<file path="src/rtl/clk_mon_pkg.sv">
// Shared types and helpers for the clock frequency monitor.
package clk_mon_pkg;

  typedef logic [1:0] state_t;

  localparam state_t IDLE    = 2'd0;
  localparam state_t SETTLE  = 2'd1;
  localparam state_t MEASURE = 2'd2;

  // Settle long enough to flush the synchronizer plus the edge-detect flop.
  function automatic int settle_len(input int sync_stages);
    return sync_stages + 1;
  endfunction

endpackage

</file>
<file path="src/rtl/bit_sync.sv">
// N-stage single-bit synchronizer with async active-low reset.
module bit_sync #(
  parameter int STAGES = 2
) (
  input  logic clk,
  input  logic rst_n,
  input  logic d,
  output logic q
);

  logic [STAGES-1:0] sync_q;

  always_ff @(posedge clk or negedge rst_n) begin
    if (!rst_n) sync_q <= '0;
    else        sync_q <= {sync_q[STAGES-2:0], d};
  end

  assign q = sync_q[STAGES-1];

endmodule

</file>
<file path="src/rtl/clk_freq_monitor.sv">
// Counts synchronized rising edges of mon_clk over fixed windows of clk cycles
// and flags slow, fast or stopped clocks at each window end.
module clk_freq_monitor
  import clk_mon_pkg::*;
#(
  parameter int WINDOW_CYCLES = 1000,
  parameter int CNT_W         = 16,
  parameter int SYNC_STAGES   = 2
) (
  input  logic             clk,
  input  logic             rst_n,
  input  logic             enable,
  input  logic             mon_clk,
  input  logic [CNT_W-1:0] cfg_min,
  input  logic [CNT_W-1:0] cfg_max,
  input  logic             err_clr,
  output logic [CNT_W-1:0] meas_count,
  output logic             meas_valid,
  output logic             too_slow,
  output logic             too_fast,
  output logic             clk_dead,
  output logic             err_sticky
);

  localparam int WIN_W      = $clog2(WINDOW_CYCLES);
  localparam int SETTLE_LEN = settle_len(SYNC_STAGES);
  localparam int SET_W      = $clog2(SETTLE_LEN + 1);

  localparam logic [WIN_W-1:0] WIN_LAST = WIN_W'(WINDOW_CYCLES - 1);
  localparam logic [SET_W-1:0] SET_LAST = SET_W'(SETTLE_LEN - 1);

  logic             sync_out, sync_prev, rise;
  state_t           state;
  logic [SET_W-1:0] settle_cnt;
  logic [WIN_W-1:0] win_cnt;
  logic [CNT_W-1:0] edge_cnt, final_cnt;
  logic             term, slow_nxt, fast_nxt;

  bit_sync #(.STAGES(SYNC_STAGES)) u_sync (
    .clk  (clk),
    .rst_n(rst_n),
    .d    (mon_clk),
    .q    (sync_out)
  );

  always_ff @(posedge clk or negedge rst_n) begin
    if (!rst_n) sync_prev <= 1'b0;
    else        sync_prev <= sync_out;
  end

  assign rise = sync_out & ~sync_prev;

  // Saturating count including a rise landing in the current cycle.
  assign final_cnt = (rise && (edge_cnt != '1)) ? edge_cnt + CNT_W'(1) : edge_cnt;
  assign term      = enable && (state == MEASURE) && (win_cnt == WIN_LAST);
  assign slow_nxt  = final_cnt < cfg_min;
  assign fast_nxt  = final_cnt > cfg_max;

  always_ff @(posedge clk or negedge rst_n) begin
    if (!rst_n) begin
      state      <= IDLE;
      settle_cnt <= '0;
      win_cnt    <= '0;
      edge_cnt   <= '0;
      meas_count <= '0;
      meas_valid <= 1'b0;
      too_slow   <= 1'b0;
      too_fast   <= 1'b0;
      clk_dead   <= 1'b0;
    end else begin
      meas_valid <= 1'b0;
      if (!enable) begin
        // Partial window is dropped; results hold.
        state      <= IDLE;
        settle_cnt <= '0;
        win_cnt    <= '0;
        edge_cnt   <= '0;
      end else begin
        case (state)
          IDLE: begin
            state      <= SETTLE;
            settle_cnt <= '0;
          end
          SETTLE: begin
            if (settle_cnt == SET_LAST) begin
              state    <= MEASURE;
              win_cnt  <= '0;
              edge_cnt <= '0;
            end else begin
              settle_cnt <= settle_cnt + SET_W'(1);
            end
          end
          MEASURE: begin
            if (win_cnt == WIN_LAST) begin
              meas_count <= final_cnt;
              meas_valid <= 1'b1;
              too_slow   <= slow_nxt;
              too_fast   <= fast_nxt;
              clk_dead   <= (final_cnt == '0);
              win_cnt    <= '0;
              edge_cnt   <= '0;
            end else begin
              win_cnt  <= win_cnt + WIN_W'(1);
              edge_cnt <= final_cnt;
            end
          end
          default: state <= IDLE;
        endcase
      end
    end
  end

  // A failing window beats a coincident clear.
  always_ff @(posedge clk or negedge rst_n) begin
    if (!rst_n)                         err_sticky <= 1'b0;
    else if (term && (slow_nxt | fast_nxt)) err_sticky <= 1'b1;
    else if (err_clr)                   err_sticky <= 1'b0;
  end

endmodule

</file>
<file path="config.mk">
export PLATFORM = ihp-sg13g2
export DESIGN_NAME = clk_freq_monitor
export DESIGN_NICKNAME = d
export VERILOG_FILES = /design/src/rtl/clk_mon_pkg.sv /design/src/rtl/bit_sync.sv /design/src/rtl/clk_freq_monitor.sv
export SDC_FILE = /design/constraint.sdc
export NUM_CORES = 1
export LEC_CHECK = 0
export BUFFER_PORTS_ARGS = -buffer_cell sg13g2_buf_2
export CORE_ASPECT_RATIO = 2
export CORE_MARGIN = 17
export CORE_UTILIZATION = 64
export DETAILED_ROUTE_END_ITERATION = 7
export PLACE_DENSITY = 0.86
export SYNTH_ARGS = -nofsm -noshare
export SYNTH_HDL_FRONTEND = slang
export SYNTH_SLANG_ARGS = --single-unit
</file>
<file path="constraint.sdc">
create_clock -name clk -period 4.9 [get_ports clk]
set_clock_uncertainty 0.05 [all_clocks]
set_input_delay 0.735 -clock clk [delete_from_list [all_inputs] [get_ports clk]]
set_output_delay 0.735 -clock clk [all_outputs]
set_load 0.01 [all_outputs]
</file>
### After elaboration in Yosys (flattened, before gate mapping)

Cells that the tools add are included.

* register bits: 54
* input port bits: 37
* output and inout bits: 21
* logic and storage cells: 61

* add/sub/neg operators: 3
* order comparisons: 2
* equality and inequality tests: 10
* mux-type cells: 20
* bitwise logic cells: 3
* reduce and logical (&&, ||, !) cells: 11

Operators by type and width (number)
* two-way mux 16 bit: 4
* case mux 16 bit (2 select lines): 1
* two-way mux 10 bit: 3
* case mux 10 bit (2 select lines): 1
* adder 16 x 1 -> 16 bit (second input constant): 1
* greater-than comparator 16 bit: 1
* zero test 16 bit: 1
* less-than comparator 16 bit: 1
* inequality test 16 bit (second input constant): 1
* adder 10 x 1 -> 10 bit (second input constant): 1
* == test 10 bit (second input constant): 1
* two-way mux 2 bit: 4
* inequality test 3 x 1 -> 1 bit (second input constant): 2
* inequality test 3 bit (second input constant): 2
* case mux 2 bit (3 select lines): 1
* AND reduction 2 bit: 3
* two-way mux 1 bit: 5
* == test 2 bit (second input constant): 2
* logical AND 1 bit: 4
* case mux 2 bit (2 select lines): 1
* AND reduction 3 bit: 1
* adder 2 x 1 -> 2 bit (second input constant): 1
* == test 2 x 1 -> 1 bit (second input constant): 1
* zero test 2 bit: 1
* 5 further kinds: 5

### Longest topological paths before layout

Gate-level depths: netlist (run 1).

* depth after elaboration: 8
* mapped depth: 15
* mapped depth without buffers: 11

### By module

A second synthesis (run 1) with hierarchy kept.

* cells, all modules: 543
* area, all modules: 7338.5 um2

By module, submodules not included
* clk_freq_monitor: times used 1, cells an instance 541, area each 7240.6 um2, seq. area each 2547.4 um2
* bit_sync: times used 1, cells an instance 2, area each 98.0 um2, seq. area each 98.0 um2

### Worst setup path before layout (run 1)

OpenSTA, ideal clock, no wires.

* path kind: in2reg
* from: in cfg_max[8]
* to: reg err_sticky
* setup time: 0.128 ns
* data arrival time: 1.955 ns
* required time: 4.722 ns
* slack: 2.767 ns
* stages on the path: 11
* buffers on the path: 0
* cells stage by stage: inv_1 > o21ai_1 > a221oi_1 > nand2_2 > a221oi_1 > o21ai_1 > o21ai_1 > o21ai_1 > a221oi_1 > a21oi_2 > o21ai_1

* longest elaborated chain between the ends: 4
* elaborated cells on any way between the ends: 5
* those cells by class: order compare (1); mux (1); bitwise (1); reduce/logical (2)

Ends and longest elaborated chain
* start, declared: line clk_freq_monitor.sv:15 `input logic [CNT_W-1:0] cfg_max,`
* greater-than comparator 16 bit (*): line clk_freq_monitor.sv:57 `assign fast_nxt = final_cnt > cfg_max;`
* bitwise OR 1 bit (*): line clk_freq_monitor.sv:116 `else if (term && (slow_nxt | fast_nxt)) err_sticky <= 1'b1;`
* logical AND 1 bit (*): line clk_freq_monitor.sv:116
* two-way mux 1 bit or nonzero test 2 bit (tied branches)
* end signal, assigned: line clk_freq_monitor.sv:115 `if (!rst_n) err_sticky <= 1'b0;`
* end signal, assigned: line clk_freq_monitor.sv:116
* end signal, assigned: line clk_freq_monitor.sv:117 `else if (err_clr) err_sticky <= 1'b0;`
* end, declared: line clk_freq_monitor.sv:22 `output logic err_sticky`

Every way passes the cells marked *; elsewhere a longest branch is shown, timed or not.
A chain may end at the register's enable or synchronous reset.

### Worst setup path in the final report (run 1)

* from: reg edge_cnt[2]
* to: reg too_fast

* longest elaborated chain between the ends: 4
* elaborated cells on any way between the ends: 5
* those cells by class: add/sub (1); order compare (1); eq/ne (1); mux (1); reduce/logical (1)

Ends and longest elaborated chain
* start, declared: line clk_freq_monitor.sv:36 `logic [CNT_W-1:0] edge_cnt, final_cnt;`
* start signal, assigned: line clk_freq_monitor.sv:104 `edge_cnt <= final_cnt;`
* branches (longest 2 deep; another with adder 16 x 1 -> 16 bit)
* two-way mux 16 bit (*): line clk_freq_monitor.sv:54 `assign final_cnt = (rise && (edge_cnt != '1)) ? edge_cnt + CNT_W'(1) : edge_cnt;`
* greater-than comparator 16 bit (*): line clk_freq_monitor.sv:57
* end signal, assigned: line clk_freq_monitor.sv:98 `too_fast <= fast_nxt;`
* end, declared: line clk_freq_monitor.sv:20 `output logic too_fast,`

Mark *: on every way between the ends.

==> results of run 1 <==
[cell families (layout without fill, tap and decap cells)]
group / Yosys count / in the layout
muxes: 4 / 4
AOI/OAI and AO/OA: 145 / 145
xor gates and xnor gates: 22 / 22
and+or+nand+nor: 206 / 206
DFF: 54 / 54
buffers and inverters: 71 / 123
[flip-flops by register name, summed over array words and instances, names as in the netlist]
name           flops
u_sync.sync_q      2
clk_dead           1
win_cnt           10
meas_count        16
sync_prev          1
too_slow           1
meas_valid         1
err_sticky         1
state              2
edge_cnt          16
too_fast           1
settle_cnt         2
[critical path, delay by kind of cell (launching register included)]
kind	cells	cell delay (ps)
DFF	1	180
and+or+nand+nor	3	580
buffers and inverters	1	150
AOI/OAI and AO/OA	8	1350
[routing by layer]
| metal | vias to the layer above | wire, um | GRT usage |
|---|---|---|---|
| Metal5 | - | 31 | 0 |
| Metal2 | 1794 | 8550 | 0.317 |
| Metal1 | 1910 | - | - |
| Metal3 | 217 | 4890 | 0.122 |
| Metal4 | 9 | 1780 | 0.0217 |
[synth_stat cells (all sizes together)]
master,number,share of area
a21oi,40,0.053
nor3,14,0.019
xnor2,14,0.029
dfrbpq,54,0.38
and4,6,0.012
or4,1,0.0021
nand4,17,0.026
nor2,40,0.042
xor2,8,0.017
nand3,31,0.040
nor2b,9,0.012
nand2b,7,0.0091
a22oi,11,0.017
buf,43,0.066
mux2,4,0.011
nor4,6,0.011
or2,10,0.013
and3,6,0.011
a221oi,13,0.027
nand2,44,0.046
o21ai,63,0.082
inv,28,0.022
and2,9,0.012
or3,4,0.0073
nand3b,2,0.0036
a21o,18,0.033
[per-stage QoR]
step / util / setup slack, ps / hold slack (ps) / total power, mW / std cells
finish: 0.708 / 2440 / 144 / 0.889 / 554
floorplan: - / 2770 / 134 / 0.628 / 502
global placement: 0.687 / 2580 / 135 / 0.652 / 543
global route: 0.708 / 2280 / 149 / 0.913 / 554
CTS: 0.708 / 2480 / 145 / 0.894 / 554
detailed placement: 0.687 / 2490 / 137 / 0.653 / 543
[power by group through the flow]
stage | combinational [mW] | clock (mW) | sequential, mW
after detailed placement | 0.0480 | 0 | 0.605
after global placement | 0.0465 | 0 | 0.605
final | 0.0487 | 0.241 | 0.600
after CTS | 0.0482 | 0.246 | 0.599
after global routing | 0.0535 | 0.260 | 0.599
after floorplan | 0.0228 | 0 | 0.605
[final timing paths]
check                                  from          endpoint  slack (ps)  cells after the start
hold reg to reg            u_sync.sync_q[0]  u_sync.sync_q[1]         140                      0
setup reg to reg                edge_cnt[2]          too_fast        2440                     12
min in group asynchronous             rst_n    meas_count[13]         750                      1
max in group asynchronous             rst_n       edge_cnt[3]        3270                      4
hold / removal             u_sync.sync_q[0]  u_sync.sync_q[1]         140                      0
setup / recovery                edge_cnt[2]          too_fast        2440                     12
[cells in the final DEF (no fill, tap or decap)]
cell type	Yosys	final
mux2_2	1	1
nand2_1	43	43
o21ai_1	63	63
nand3b_1	2	2
nor2b_1	9	9
dfrbpq_1	54	54
and4_1	6	6
xnor2_1	14	14
mux2_1	3	3
nor2_1	39	39
buf_1	25	27
inv_1	27	29
nand4_1	17	17
a21oi_1	39	39
nor2_2	1	1
nor4_1	5	5
or2_1	9	9
nand2_2	1	1
a21o_1	18	18
nor3_2	1	1
a21oi_2	1	1
nor4_2	1	1
or2_2	1	1
buf_8	2	9
nand2b_1	7	7
a221oi_1	13	13
a22oi_1	11	11
xor2_1	8	8
nand3_1	31	31
and3_1	6	6
and2_1	9	9
or4_1	1	1
or3_1	4	4
inv_2	1	1
nor3_1	13	13
buf_2	6	57
[cell type report]
type,count,share of cell area
repair buffers,84,0.0954
clock buffers,9,0.0284
clock inverters,2,0.00146
flip-flops and latches,54,0.354
multi-input cells,377,0.500
inverters,28,0.0206
==> flow_summary.toml, run 1 <==
[setup_path]
max_stage_delay_ps = 350
cp_data_required_time_ps = 4890
end_kind = "flop"
cp_cell_sequence = "buf_1, nand4_1, or3_1, a221oi_1, nand2_2, a221oi_1, o21ai_1, o21ai_1, o21ai_1, a221oi_1, a21oi_2, o21ai_1"
critPathSlowestCell = "a221oi_1"
cp_data_arrival_time_ps = 2450
crit_fanout = 8
cp-start-kind = "flop"
cp_common_cell = "o21ai_1"
path_class = "flop to flop"

[detailed_routing]
wl_per_cell_um = 27.5
final_antenna_net_count = 0
totalWireLength_um = 15200
via_per_inst = 7.09
dr.pass1.iters = 4
drc_errors = 0
vias = 3930
drt_iter0_drc = 351

[layout]
multi_input_area_um2 = 3740
seq_area_um2 = 2650
fin_area_um2 = 7470
diodes = 0
fin_nets = 591
drive_gt1_frac = 0.134
fillers = 556
syn2layout_area_growth_pct = 6.82

[logic_synthesis]
synth_cell_types = 38
synth_nets = 539
syn_area_per_cell_um2 = 13.9
synthMuxAreaShare = 0.0106
yosys.area_share.simple = 0.267
synth_seq_cells = 54
synth-compound-area-share = 0.211
synthCells = 502
yosysWarnings = 1
ys_seq_area_frac = 0.378
mappedNetlistArea_um2 = 7000
synth_comb_area_leader = "simple AND/OR/NAND/NOR gates"
synth_xor_area_frac = 0.0456

[floorplanning]
die_height_um = 182
core_region_area_um2 = 10500
ios = 58
num_rows = 38
dieArea_um2 = 19600
die_w_um = 108
tap_cells = 0
initial_utilization = 0.663

[place]
postPlaceCellArea_um2 = 7250
gp_congestion = 0.589
port_buffers = 57
place_hpwl_um = 12500

[worst_hold_path]
hold_class = "flop to flop"

[clock_network]
cts_tree = "done"
cts_buffers = 9
h-tree-depth = 3
ctsHoldBuffers = 0
max-clock-path-buffers = 2
numClockSinks = 54
cts-root-buf = "buf_8"
clkTransAtPathRegs_ps = 30
cts_resized = 0
cts_setup_buffers = 0
clkLatencyLatePin_ps = 180

[timing]
finalCritPeriodShare = 0.501
fin_tns_setup_ps = 0
hold_viol_final = 0
worstMarginPinSlew_ps = 440
slew_headroom = 0.825
setup_viol = 0
post-route-min-period_ps = 2460
maxSlewViolCount = 0
drv_fanout = 0
timing.fmax_mhz = 407
rsz0062_at_grt = "no"

[pwr]
p_leak_nw = 222
p_sw_frac = 0.152
combPwrFrac = 0.055
p_int_mw = 0.753
peakVddDrop_v = 0.00143
powerDensity_nw_per_um2 = 119
p_switching_mw = 0.135
power_frac_seq = 0.675
pwr-share-clk = 0.271

[grt]
grt_pass1_wl_um = 23900
antenna_found_initial = 0
grt_max_degree = 9
gr-total-overflow = 0
grt_util_all_layers = 0.110
grt_pass1_vias = 3625

[run_status]
status = "completed"

[run]
maxCapViolations = 0
Power figures use the tool's default switching activity.
==> inputs of run 2 (changes only) <==
- ABC_AREA: not set -> 1
- CORE_UTILIZATION: 64 -> 51
- PLACE_DENSITY: 0.86 -> 0.75
- clock period: 4.9 -> 2.22 ns (I/O delays scaled with it)
==> flow_summary.toml, run 2 <==
[floorplanning]
die_w_um = 108
initial_utilization = 0.527
die_height_um = 182
core_region_area_um2 = 10500
dieArea_um2 = 19600
ios = 58
tap_cells = 0
num_rows = 38

[detailed_routing]
vias = 3054
drt_iter0_drc = 296
via_per_inst = 6.07
totalWireLength_um = 11900
dr.pass1.iters = 4
final_antenna_net_count = 0
drc_errors = 0
wl_per_cell_um = 23.7

[logic_synthesis]
synth_top_cell_area_share = 0.476
mappedNetlistArea_um2 = 5560
synth_cell_types = 24
synth_most_common_cell = "nand2_1"
synth_ff_type = "dfrbpq_1"
synthTopCellsByCount = "nand2_1 (104), inv_1 (61), dfrbpq_1 (54)"
synthCells = 414
yosysWarnings = 1
synth_nets = 451
synth_area_leader_cell = "dfrbpq_1"
synth_seq_cells = 54
syn_area_per_cell_um2 = 13.4
ys_seq_area_frac = 0.476
yosys-top-cells-area = "dfrbpq_1 (48%), nand2_1 (14%), o21ai_1 (6.5%), inv_1 (6.0%), nor2_1 (5.0%)"

[clock_network]
numClockSinks = 54
cts_buffers = 9
ctsHoldBuffers = 0
cts-root-buf = "buf_8"
clkTransAtPathRegs_ps = 30
h-tree-depth = 3
cts_tree = "done"
max-clock-path-buffers = 2
clkLatencyLatePin_ps = 180

[place]
dpl_worst_slack_ps = 91.3
port_buffers = 57
place_hpwl_um = 9750
gp_congestion = 0.480

[setup_path]
cp_cell_sequence = "nand2_2, nor3_2, nand3_1, nand2_2, nor2b_2, nand2_2, inv_2, nand4_1, nor2_2, xnor2_1, buf_1, nand4_1, nor3_1, nand3_1, o21ai_1"
crit_fanout = 5
cp_data_required_time_ps = 2220
end_kind = "flop"
cp-start-kind = "flop"
crit_family = "simple AND/OR/NAND/NOR gates"
path_class = "flop to flop"
cp_common_cell = "nand2_2"
path_buf_inv = 2
critPathSlowestCell = "dfrbpq_1"
cp_data_arrival_time_ps = 2030
max_stage_delay_ps = 210

[run]
maxCapViolations = 0

[timing]
finalCritPeriodShare = 0.916
post-route-min-period_ps = 2030
timing.fmax_mhz = 492
setup_viol = 0
rsz0062_at_grt = "no"
drv_fanout = 0
hold_viol_final = 0
slew_headroom = 0.908
fin_ws_ps = 188
maxSlewViolCount = 0
worstMarginPinSlew_ps = 231
fin_tns_setup_ps = 0

[pwr]
powerDensity_nw_per_um2 = 299
p_leak_nw = 280
pwr-share-clk = 0.272
finalPower_mw = 1.95
power_frac_seq = 0.682
peakVddDrop_v = 0.00492
p_int_mw = 1.66
p_switching_mw = 0.287
p_sw_frac = 0.147
combPwrFrac = 0.046

[layout]
layout_common_cells = "nand2_1 (100), inv_1 (60), buf_2 (57), dfrbpq_1 (53), o21ai_1 (40)"
diodes = 0
fin_nets = 540
top_regs = "edge_cnt x16, meas_count x16, win_cnt x10"
layout_commonest_cell = "nand2_1"
syn2layout_area_growth_pct = 17.1
drive_gt1_frac = 0.197

[grt]
grt_max_degree = 9
grt_util_all_layers = 0.0877
gr-total-overflow = 0
antenna_found_initial = 0
grt_pass1_vias = 2890
grt_pass1_wl_um = 18600

[worst_hold_path]
hold_class = "flop to flop"

[run_status]
status = "completed"
## run 2: cell types whose count changed after synthesis, sizes merged, moves of 15 or more
cell / previous run / this run
o21ai: 63 / 40
inv: 28 / 62
a21o: 18 / 0
a21oi: 40 / 19
nand3: 31 / 16
buf: 43 / 5
nand2: 44 / 110
## run 2: metal layers
layer   wire (um)  track usage  vias up
Metal5          0            0        -
Metal4        801      0.00163        0
Metal1          -            -     1570
Metal2       6720        0.249     1356
Metal3       4410        0.112      128
## run 2: logic make-up after synthesis
family	Yosys count	synth area share
buffers and inverters	67	0.0675
and+or+nand+nor	218	0.326
DFF	54	0.476
AOI/OAI and AO/OA	74	0.128
xor gates and xnor gates	1	0.00261
## run 2: cell type report
cell class	instances	area, um^2
timing repair buffer	83	720
clock inverter	2	10.9
sequential	54	2650
fill	595	4040
inverter	62	345
clock buffer	9	212
multi-input combinational	293	2580
## run 2: power groups by stage
stage | Combinational, mW | Sequential (mW) | Clock [mW]
floorplan | 0.0360 | 1.34 | 0
global placement | 0.0867 | 1.34 | 0
detailed placement | 0.0882 | 1.34 | 0
CTS | 0.0885 | 1.33 | 0.541
global route | 0.0992 | 1.33 | 0.568
finish | 0.0888 | 1.33 | 0.531
## run 2: final timing paths
path,from,to,slack [ps],cells after the start
setup / recovery,edge_cnt[7],clk_dead,190,15
hold / removal,u_sync.sync_q[0],u_sync.sync_q[1],140,0
setup reg to reg,edge_cnt[7],clk_dead,190,15
hold reg to reg,u_sync.sync_q[0],u_sync.sync_q[1],140,0
max in group asynchronous,rst_n,meas_count[8],1250,3
min in group asynchronous,rst_n,meas_count[15],340,1
## run 2: stage by stage
stage | hold slack [ps] | instances | instance area, um^2 | util
after floorplan | 134 | 414 | 5560 | -
after global placement | 134 | 492 | 6250 | 0.592
after detailed placement | 136 | 492 | 6250 | 0.592
after CTS | 144 | 503 | 6470 | 0.613
after global routing | 145 | 503 | 6510 | 0.617
final | 143 | 503 | 6510 | 0.617
## run 2: repair_timing
action                                  in CTS  in global routing
resized for setup                            0                 12
endpoints found under the hold margin        0                  0
endpoints found under the setup margin       0                  3
setup buffers                                0                  0
